<file path="src/rtl/pri_enc_pkg.sv">
// Shared types and helpers for the registered priority interrupt encoder.
package pri_enc_pkg;

   typedef enum logic [1:0] {
      IDLE    = 2'd0,
      PRESENT = 2'd1,
      CLEAR   = 2'd2
   } state_e;

   localparam state_e STATE_RST = IDLE;

   // Ceiling log2, floored at 1 so a 2-line encoder still gets a 1-bit index.
   function automatic int clog2(input int n);
      int r;
      r = 1;
      for (int i = 1; i < 32; i++) begin
         if ((1 << i) < n) r = i + 1;
      end
      return r;
   endfunction

endpackage

</file>
<file path="src/rtl/pri_irq_encoder_priority_pick.sv">
// Combinational find-highest-set over an N-bit vector; zero latency, no flow control.
module priority_pick
   import pri_enc_pkg::*;
#(
   parameter int  N = 8,
   localparam int W = clog2(N)
) (
   input  logic [N-1:0] vec,
   output logic [W-1:0] idx,
   output logic         any
);

   always_comb begin
      idx = '0;
      any = 1'b0;
      for (int i = 0; i < N; i++) begin
         if (vec[i]) begin
            idx = W'(i);
            any = 1'b1;
         end
      end
   end

endmodule

</file>
<file path="src/rtl/pri_irq_encoder.sv">
// Edge-captured, maskable priority encoder with valid/ack handshake; one grant per 3 cycles.
// Define PRI_IRQ_ROUND_ROBIN_EN for rotating priority starting after the last acked index.
module pri_irq_encoder
   import pri_enc_pkg::*;
#(
   parameter int  N = 8,
   localparam int W = clog2(N)
) (
   input  logic         clk,
   input  logic         rst_n,
   input  logic         en,
   input  logic [N-1:0] req,
   input  logic [N-1:0] mask,
   input  logic         ack,
   output logic [W-1:0] y,
   output logic         valid,
   output logic [N-1:0] pending
);

   state_e       state_q, state_d;
   logic [N-1:0] req_q;
   logic [N-1:0] pend_q, pend_d;
   logic [W-1:0] y_q, y_d;
   logic         valid_q, valid_d;
   logic [N-1:0] cand;
   logic [N-1:0] clr;
   logic [W-1:0] sel_idx;
   logic         pick_any;
   logic         accept;

   assign cand = pend_q & ~mask;

`ifdef PRI_IRQ_ROUND_ROBIN_EN
   logic [W-1:0] last_q, last_d;
   logic [N-1:0] rot_vec;
   logic [W-1:0] rot_idx;

   // Candidate at offset j after last lands at bit N-1-j, so highest-set means first after last.
   always_comb begin
      rot_vec = '0;
      for (int j = 0; j < N; j++) begin
         rot_vec[N-1-j] = cand[(int'(last_q) + 1 + j) % N];
      end
   end

   priority_pick #(.N(N)) u_pick (
      .vec (rot_vec),
      .idx (rot_idx),
      .any (pick_any)
   );

   assign sel_idx = W'((int'(last_q) + N - int'(rot_idx)) % N);
   assign last_d  = accept ? y_q : last_q;

   always_ff @(posedge clk or negedge rst_n) begin
      if (!rst_n) last_q <= W'(N - 1);
      else        last_q <= last_d;
   end
`else
   priority_pick #(.N(N)) u_pick (
      .vec (cand),
      .idx (sel_idx),
      .any (pick_any)
   );
`endif

   always_comb begin
      state_d = state_q;
      y_d     = y_q;
      valid_d = valid_q;
      clr     = '0;
      accept  = 1'b0;
      case (state_q)
         IDLE: begin
            if (en && pick_any) begin
               y_d     = sel_idx;
               valid_d = 1'b1;
               state_d = PRESENT;
            end
         end
         PRESENT: begin
            // Losing enable abandons the offer without consuming the pending bit.
            if (!en) begin
               valid_d = 1'b0;
               state_d = IDLE;
            end else if (ack) begin
               accept  = 1'b1;
               clr     = {{(N-1){1'b0}}, 1'b1} << y_q;
               valid_d = 1'b0;
               state_d = CLEAR;
            end
         end
         CLEAR: state_d = IDLE;
         default: begin
            valid_d = 1'b0;
            state_d = IDLE;
         end
      endcase
      // A fresh rising edge overrides the clear of the same bit.
      pend_d = (pend_q & ~clr) | (en ? (req & ~req_q) : '0);
   end

   always_ff @(posedge clk or negedge rst_n) begin
      if (!rst_n) begin
         state_q <= STATE_RST;
         req_q   <= '0;
         pend_q  <= '0;
         y_q     <= '0;
         valid_q <= 1'b0;
      end else begin
         state_q <= state_d;
         req_q   <= req;
         pend_q  <= pend_d;
         y_q     <= y_d;
         valid_q <= valid_d;
      end
   end

   assign y       = y_q;
   assign valid   = valid_q;
   assign pending = pend_q;

endmodule

</file>
<file path="config.mk">
export PLATFORM = asap7
export DESIGN_NAME = pri_irq_encoder
export DESIGN_NICKNAME = d
export VERILOG_FILES = /design/src/rtl/pri_enc_pkg.sv /design/src/rtl/pri_irq_encoder_priority_pick.sv /design/src/rtl/pri_irq_encoder.sv
export SDC_FILE = /design/constraint.sdc
export NUM_CORES = 1
export LEC_CHECK = 0
export BUFFER_PORTS_ARGS = -buffer_cell BUFx2_ASAP7_75t_R
export CORE_ASPECT_RATIO = 1.1
export CORE_MARGIN = 1
export CORE_UTILIZATION = 30
export CORNER = TC
export CTS_CLUSTER_SIZE = 10
export DETAILED_ROUTE_END_ITERATION = 10
export HOLD_SLACK_MARGIN = 2.0
export SETUP_SLACK_MARGIN = 5.0
export SKIP_CTS_REPAIR_TIMING = 1
export SLEW_MARGIN = 15
export SYNTH_ARGS = -nofsm -noshare
export SYNTH_HDL_FRONTEND = slang
export SYNTH_SLANG_ARGS = --single-unit
</file>
<file path="constraint.sdc">
# times in ps, capacitances in fF
create_clock -name clk -period 420 [get_ports clk]
set_input_delay 42 -clock clk [delete_from_list [all_inputs] [get_ports clk]]
set_output_delay 42 -clock clk [all_outputs]
set_load 2 [all_outputs]
</file>
==> out/metrics.yaml, run 1 <==
critical_path:
  end_kind: "output pin"
  crit_type: "flop to output pin"
  start_kind: "flop"
  cp.arrival_ps: 194
  cp.required_ps: 378
  critical_path.max_fanout: 6
sta:
  final_hold_viol_count: 0
  relSlewSlack_pct: 70.1
  period_needed_ps: 236
  timing.fmax_mhz: 4230
  skew_ps: 4.20
  final_max_slew_viol_count: 0
  setup_viol: 0
  period_share_pct: 56.2
  final.setup.tns_ps: 0
  rsz0062_at_grt: "no"
  worst_pin_slew_ps: 95.7
synthesis:
  ys_ff_latch: 22
  netlist_area_um2: 16.4
  yosysSeqAreaShare_pct: 50.8
  syn_avg_cell_area_um2: 0.139
  synth_cell_type_count: 23
  netlist.area_leader.share_pct: 50.8
  synth_area_leader_cell: "DFFASRHQNx1"
  synthTopCellsByArea: "DFFASRHQNx1, BUFx2, AO32x1, INVx1, OR3x1"
  syn-instance-count: 118
  ys_warn_count: 1
cells_and_area:
  drive_above_1_share_pct: 34.3
  layout_common_cells: "BUFx2, TIELOx1, DFFASRHQNx1, TIEHIx1, INVx1"
  nets: 202
  insertedDiodeCount: 0
  fin_area_um2: 21.3
  fillerInstances: 318
  final_common_cell: "BUFx2"
  synthToLayoutAreaGrowth_pct: 29.8
min_path:
  hp-class: "primary input to flop"
pwr:
  p_leak_nw: 13.0
  power_density_nw_per_um2: 7510
  vdd_ir_drop_max_uv: 1300
die:
  initial_core_util_pct: 30.9
  die_area_um2: 88.3
  pin_count: 61
  die_y_um: 9.76
  fp-row-count: 28
  die_w_um: 9.05
  core_area_um2: 53.1
placed_design:
  place_congestion: 0.489
  port_buffers: 31
  placed_area_um2: 20.3
  hpwl_um: 282
global_route:
  grt.overflow.total: 0
  grt_pass1_vias: 1152
  grt_pass1_wl_um: 502
  grt_usage_pct: 4.64
  grt_max_degree: 23
drt:
  drcViolationCount: 0
  drtIter0Drc: 23
  totalWireLength_um: 337
  vias: 1178
  vias_per_cell: 4.97
  ant_nets: 0
  wl_per_cell_um: 1.42
  firstDrtPassIters: 2
clocking:
  h-tree-depth: 1
  clock-sinks: 22
  cts_buffers: 3
  clock_latency_ps: 48
  cts.clk_slew.worst_paths_ps: 37
  cts_buffer_depth: 2
  clockRootBuffer: "BUFx2"
  cts_tree: "done"
run_status:
  outcome: "finished clean"
job:
  maxCapViolations: 0
-- where the power goes --
part           total, mW  switching, mW  internal [mW]
sequential        0.0755         0.0101         0.0654
combinational     0.0508         0.0278         0.0230
clock             0.0336         0.0183         0.0154
-- state kept, by name, summed over array words and instances, names as in the netlist --
name,cells
y,3
pending,8
req_q,8
state_q,2
valid,1
-- final timing paths --
path | to | from | depth (start not counted) | slack [ps]
setup / recovery | y[0] | y[0] | 2 | 184
min in group asynchronous | req_q[3] | rst_n | 2 | 17
setup reg to reg | y[0] | pending[5] | 4 | 194
max in group asynchronous | pending[4] | rst_n | 2 | 378
hold / removal | req_q[3] | req[3] | 2 | 7
hold reg to reg | valid | valid | 1 | 55
-- synthesized netlist by cell type, drive strengths merged --
master / n
BUF: 30
DFFASRHQN: 22
INV: 17
AO32: 9
OR3: 7
OA21: 5
OR2: 5
AO21: 4
NAND2: 4
OAI22: 4
OR4: 3
AND3: 1
AND4: 1
AO222: 1
NOR2: 1
OA22: 1
OAI21: 1
TIEHI: 1
TIELO: 1
-- worst max-delay path, stage by stage (launching register included) --
cell         delay [ps]
DFFASRHQNx1          85
INVx1                32
BUFx2                29
-- cell families after synthesis --
family / after synthesis / share of synthesized area (%)
AOI/OAI and AO/OA: 25 / 17.9
other: 2 / 0.533
and+or+nand+nor: 22 / 12.7
buffers and inverters: 47 / 18.1
DFF: 22 / 50.8
-- final cells by class --
class	count	area, µm²	share of cell area [%]
clock buffer	4	0.394	1.85
inverter	17	0.773	3.63
multi-input combinational	47	5.02	23.5
sequential	22	8.34	39.2
tap	56	1.63	7.67
tie	51	2.23	10.5
timing repair buffer	40	2.92	13.7
-- stage by stage --
step / total power [mW] / worst slack [ps] / util (%) / cells / hold slack [ps]
floorplan: 0.114 / 208 / - / 167 / 20.8
global placement: 0.127 / 202 / 38.2 / 224 / 48.8
detailed placement: 0.127 / 200 / 38.2 / 224 / 48.9
CTS: 0.160 / 183 / 38.9 / 228 / -11.5
global route: 0.166 / 176 / 40.1 / 237 / 2.55
finish: 0.160 / 184 / 40.1 / 237 / 6.60
-- per-layer routing --
metal	part of all wire [%]	vias up	wire length (µm)	global-route usage [%]
M1	-	446	-	-
M2	34	615	113	8.89
M3	47	78	158	8.63
M4	11	39	36	2.56
M5	8.3	0	28	2.93
M6	0	0	0	0
M7	0	-	0	0
(Power assumes the default switching activity.)
==> run 2: changes to the inputs <==
clock period = 220 ps   (was 420 ps; I/O delays follow)
==> run 2 against run 1 <==
Total power rose by 93%. First-iteration DRC count rose by 48%. Register-to-register slack got worse by 180 ps. Wire length rose by 6.2%. Via count rose by 9.0%. Critical path type unchanged.
==> out/metrics.yaml, run 2 (synthesis gave the netlist of run 1 again) <==
run_status:
  outcome: "finished clean"
pwr:
  switching_share_pct: 36.7  # +1.6 points
  p_leak_nw: 14.9  # +14%
  finalPower_uw: 308  # +93%
  power_density_nw_per_um2: 13400  # +78%
  clkPwrFrac_pct: 17.2  # -3.8 points
  power_frac_comb_pct: 37.0  # +5.2 points
  vdd_ir_drop_max_uv: 2720  # +110%
  power_frac_seq_pct: 45.8  # -1.4 points
  p_sw_uw: 113  # +100%
  p_int_uw: 195  # +88%
sta:
  worst_pin_slew_ps: 94.7  # -0.934 ps
  final.setup.tns_ps: 0  # unchanged
  relSlewSlack_pct: 70.4  # +0.29 points
  final_max_slew_viol_count: 0  # unchanged
  skew_ps: 4.71  # +0.509 ps
  timing.fmax_mhz: 4760
  rsz0062_at_grt: "yes"
  period_share_pct: 95.4
  setup_viol: 0  # unchanged
  period_needed_ps: 210
  final_hold_viol_count: 0  # unchanged
clocking:
  clockRootBuffer: "BUFx2"
  clock_latency_ps: 49  # about the same
  clock-sinks: 22  # unchanged
  cts.clk_slew.worst_paths_ps: 39  # +2 ps
  cts_tree: "done"
  cts_buffer_depth: 2  # unchanged
  cts_buffers: 3  # unchanged
  h-tree-depth: 1  # unchanged
cells_and_area:
  final_common_cell: "BUFx2"
  insertedDiodeCount: 0  # unchanged
  fillerInstances: 335  # +5.3%
  stdcell_count: 261  # +10%
  layout_common_cells: "BUFx2, TIELOx1, DFFASRHQNx1, TIEHIx1, INVx1"
  synthToLayoutAreaGrowth_pct: 40.3
  drive_above_1_share_pct: 42.4  # +8.2 points
  nets: 226  # +12%
global_route:
  grtUsagem4_pct: 2.80  # +0.24 points
  grt.busiest_layer: "M3"
  m2_usage_pct: 8.68  # -0.20 points
  grt.overflow.total: 0  # unchanged
  grt_pass1_wl_um: 534  # +6.4%
  grt_max_degree: 23  # unchanged
  grt_usage_pct: 4.91  # +0.27 points
  grt_pass1_vias: 1239  # +7.6%
  grtUsagem3_pct: 9.37  # +0.74 points
critical_path:
  reg2reg_to: "pending[1]"
  cp.arrival_ps: 188  # -6 ps
  r2r_slack_ps: 10  # -184 ps
  end_kind: "output pin"
  cp.required_ps: 198  # -180 ps
  ff2ff_path_depth: 4  # unchanged
  critical_path.max_fanout: 6  # unchanged
  crit_type: "flop to output pin"
  start_kind: "flop"
  r2r-start: "state_q[1]"
drt:
  wl_per_cell_um: 1.37  # -3.5%
  firstDrtPassIters: 2  # unchanged
  drcViolationCount: 0  # unchanged
  totalWireLength_um: 358  # +6.2%
  drtIter0Drc: 34  # +48%
  vias: 1284  # +9.0%
  ant_nets: 0  # unchanged
  vias_per_cell: 4.92  # -1.0%
die:
  initial_core_util_pct: 30.9  # unchanged
  fp-row-count: 28  # unchanged
  die_y_um: 9.76  # unchanged
  die_w_um: 9.05  # unchanged
  pin_count: 61  # unchanged
  core_area_um2: 53.1  # unchanged
  die_area_um2: 88.3  # unchanged
placed_design:
  port_buffers: 31  # unchanged
  hpwl_um: 290  # +2.9%
  place_congestion: 0.488  # -0.16%
  dp_cells: 228  # +1.8%
job:
  maxCapViolations: 0  # unchanged
min_path:
  worst_hold_path.num_cells: 3  # +1
  holdPathEnd: "state_q[1]"
  hp-start: "ack"
  hp-class: "primary input to flop"
run 2: cell types whose count changed in the layout (fill, tap and decap cells not counted):
cell   delta
INVx2     +1
BUFx8     -1
BUFx2    +19
BUFx3     +5
INVx3     +1
INVx1     -1
run 2: critical path: stages, from the launching register on:
cell	delay, ps
DFFASRHQNx1	89
INVx2	23
BUFx2	26
run 2: worst max-delay path by stage:
stage	start	to	slack (ps)
after global routing	y[0]	y[0]	4
after floorplan	pending[5]	y[0]	8
after CTS	y[0]	y[0]	2
final	y[0]	y[0]	10
after global placement	state_q[1]	pending[5]	15
after detailed placement	state_q[1]	pending[5]	14
run 2: metrics by stage:
step | hold slack, ps | area (µm²) | utilization (%) | setup WS [ps]
floorplan | 0.837 | 18.6 | - | 8.07
global placement | 28.8 | 20.6 | 38.8 | 14.6
detailed placement | 28.9 | 20.6 | 38.8 | 13.7
CTS | -33.4 | 20.9 | 39.4 | 2.48
global route | 4.31 | 23.0 | 43.4 | 3.85
finish | 6.74 | 23.0 | 43.4 | 10.0
run 2: area by class of cell:
class / instances / area (µm²) / share of cell area (%)
Tap cell: 56 / 1.63 / 7.09
Multi-Input combinational cell: 47 / 5.02 / 21.8
Clock buffer: 3 / 0.219 / 0.949
Timing Repair Buffer: 64 / 4.74 / 20.6
Clock inverter: 1 / 0.0729 / 0.316
Inverter: 17 / 0.787 / 3.42
Tie cell: 51 / 2.23 / 9.68
Sequential cell: 22 / 8.34 / 36.2
run 2: power groups by stage:
stage	clock, mW	combinational, mW	sequential (mW)
floorplan	0	0.0732	0.145
global placement	0	0.101	0.147
detailed placement	0	0.101	0.147
CTS	0.0550	0.101	0.143
global route	0.0573	0.120	0.142
finish	0.0530	0.114	0.141
run 2: routing by layer:
metal  wire, µm  share of wire (%)
M2          112                 31
M3          173                 48
M4           40                 11
M5           31                8.7
M6            0                  0
M7            0                  0
==> run 3: changes to the inputs <==
CORE_UTILIZATION = 47   (was 30)
PLACE_DENSITY = 0.87   (was unset)
==> run 3 against run 2 <==
Count of clock-buffer cells in the layout grew 1. Worst hold slack lost 3.3 ps. First-iteration DRC count shrank 12%. Clock power grew 23%. Combinational power is essentially flat. Final cell count shrank 6.1%. Non-clock buffer count shrank 4. Register-to-register slack lost 2 ps. Total power grew 3.4%. Sequential power is essentially flat. Critical endpoint is now pending[6].
==> out/metrics.yaml, run 3 (synthesis gave the netlist of run 1 again) <==
min_path:
  hp-class: "primary input to flop"
pwr:
  power_density_nw_per_um2: 14200  # +6.0%
  clkPwrFrac_pct: 20.5  # +3.3 points
  p_leak_nw: 14.8  # -0.32%
  finalPower_uw: 319  # +3.4%
  vdd_ir_drop_max_uv: 10100  # +270%
  p_sw_uw: 112  # -1.4%
  p_int_uw: 207  # +6.3%
  switching_share_pct: 35.0  # -1.7 points
  power_frac_seq_pct: 44.4  # -1.4 points
  power_frac_comb_pct: 35.1  # -1.9 points
placed_design:
  preCtsSetupSlack_ps: 13.3  # -0.445 ps
  hpwl_um: 276  # -4.7%
  port_buffers: 31  # unchanged
  placed_area_um2: 20.1  # -2.5%
  place_congestion: 0.504  # +3.1%
die:
  pin_count: 61  # unchanged
  die_area_um2: 62.6  # -29%
  die_w_um: 7.64  # -16%
  initial_core_util_pct: 49.7  # +19 points
  core_area_um2: 33.0  # -38%
  fp-row-count: 22  # -21%
  die_y_um: 8.20  # -16%
drt:
  drcViolationCount: 0  # unchanged
  drtIter0Drc: 30  # -12%
  totalWireLength_um: 358  # unchanged
  firstDrtPassIters: 3  # +1
  ant_nets: 0  # unchanged
  wl_per_cell_um: 1.46  # +6.5%
  vias: 1310  # +2.0%
  vias_per_cell: 5.35  # +8.7%
cells_and_area:
  synthToLayoutAreaGrowth_pct: 36.9
  final_common_cell: "BUFx2"
  layout_common_cells: "BUFx2, TIELOx1, DFFASRHQNx1, TIEHIx1, INVx1"
  insertedDiodeCount: 0  # unchanged
  nets: 222  # -1.8%
  fillerInstances: 177  # -47%
  fin_area_um2: 22.5  # -2.4%
  drive_above_1_share_pct: 40.8  # -1.6 points
global_route:
  grt_usage_pct: 6.34  # +1.4 points
  grt_pass1_wl_um: 510  # -4.5%
  grt.overflow.total: 0  # unchanged
  grt_pass1_vias: 1215  # -1.9%
  grt_max_degree: 23  # unchanged
sta:
  fin_ws_ps: 8.05  # -1.99 ps
  final_hold_viol_count: 0  # unchanged
  period_share_pct: 96.3  # +0.91 points
  setup_viol: 0  # unchanged
  rsz0062_at_grt: "no"
  final_max_slew_viol_count: 0  # unchanged
  final.setup.tns_ps: 0  # unchanged
  period_needed_ps: 212  # +1.99 ps
  worst_hold_slack_ps: 3.48  # -3.26 ps
  skew_ps: 4.69  # -0.0245 ps
  timing.fmax_mhz: 4720  # -0.94%
  relSlewSlack_pct: 70.1  # -0.29 points
  worst_pin_slew_ps: 95.7  # +0.943 ps
run_status:
  outcome: "finished clean"
clocking:
  h-tree-depth: 1  # unchanged
  clock-sinks: 22  # unchanged
  cts.clk_slew.worst_paths_ps: 38  # about the same
  clockRootBuffer: "BUFx2"
  cts_buffers: 3  # unchanged
  clock_latency_ps: 48  # about the same
  cts_tree: "done"
  cts_buffer_depth: 2  # unchanged
critical_path:
  crit_type: "flop to flop"
  end_kind: "flop"
  cp.arrival_ps: 257  # +69 ps
  crit_buf_inv: 0  # -2
  max_stage_delay_ps: 77  # -11 ps
  crit_family: "simple AND/OR/NAND/NOR gates"
  critical_path.cell_chain: "NAND2x2 > OR4x2 > OR3x1 > AO32x1"
  cp_slowest_cell: "DFFASRHQNx1"
  start_kind: "flop"
  cp.required_ps: 265  # +67 ps
  critical_path.max_fanout: 4  # -2
job:
  maxCapViolations: 0  # unchanged
-- run 3: final timing paths --
kind,startpoint,end,slack (ps),cells after the start
max reg2reg,state_q[1],pending[6],8,4
min in group asynchronous,rst_n,req_q[6],10,3
max,state_q[1],pending[6],8,4
min reg2reg,valid,valid,54,1
min,req[6],req_q[6],3,3
max in group asynchronous,rst_n,req_q[0],183,3
-- run 3: per-stage QoR --
step           cells  utilization (%)
3_3_place_gp     214             60.8
6_report         245             68.0
4_1_cts          218             62.0
2_1_floorplan    167                -
3_5_place_dp     214             60.8
5_1_grt          245             68.0
-- run 3: layer usage --
layer / up-vias / part of all wire (%) / wire length [µm] / GRT usage (%)
M7: - / 0 / 0 / 0
M6: 0 / 0 / 0 / 0
M5: 0 / 11 / 38 / 4.20
M4: 40 / 13 / 46 / 3.68
M3: 114 / 49 / 175 / 12.5
M2: 670 / 27 / 98 / 11.0
M1: 486 / - / - / -
-- run 3: layout make-up --
type / instances / area, µm² / share of cell area [%]
Clock buffer: 4 / 0.394 / 1.75
Inverter: 17 / 0.773 / 3.44
Multi-Input combinational cell: 47 / 5.02 / 22.3
Sequential cell: 22 / 8.34 / 37.1
Tap cell: 44 / 1.28 / 5.71
Tie cell: 51 / 2.23 / 9.92
Timing Repair Buffer: 60 / 4.45 / 19.8
-- run 3: worst min-delay path, stage by stage --
cell and delay, ps:
BUFx2 15, BUFx2 18, BUFx2 18
-- run 3: power groups by stage --
stage	registers [mW]	clock network [mW]	logic, mW
floorplan	0.145	0	0.0732
CTS	0.143	0.0651	0.0985
finish	0.142	0.0654	0.112
global placement	0.146	0	0.0969
global route	0.142	0.0681	0.117
detailed placement	0.147	0	0.0983
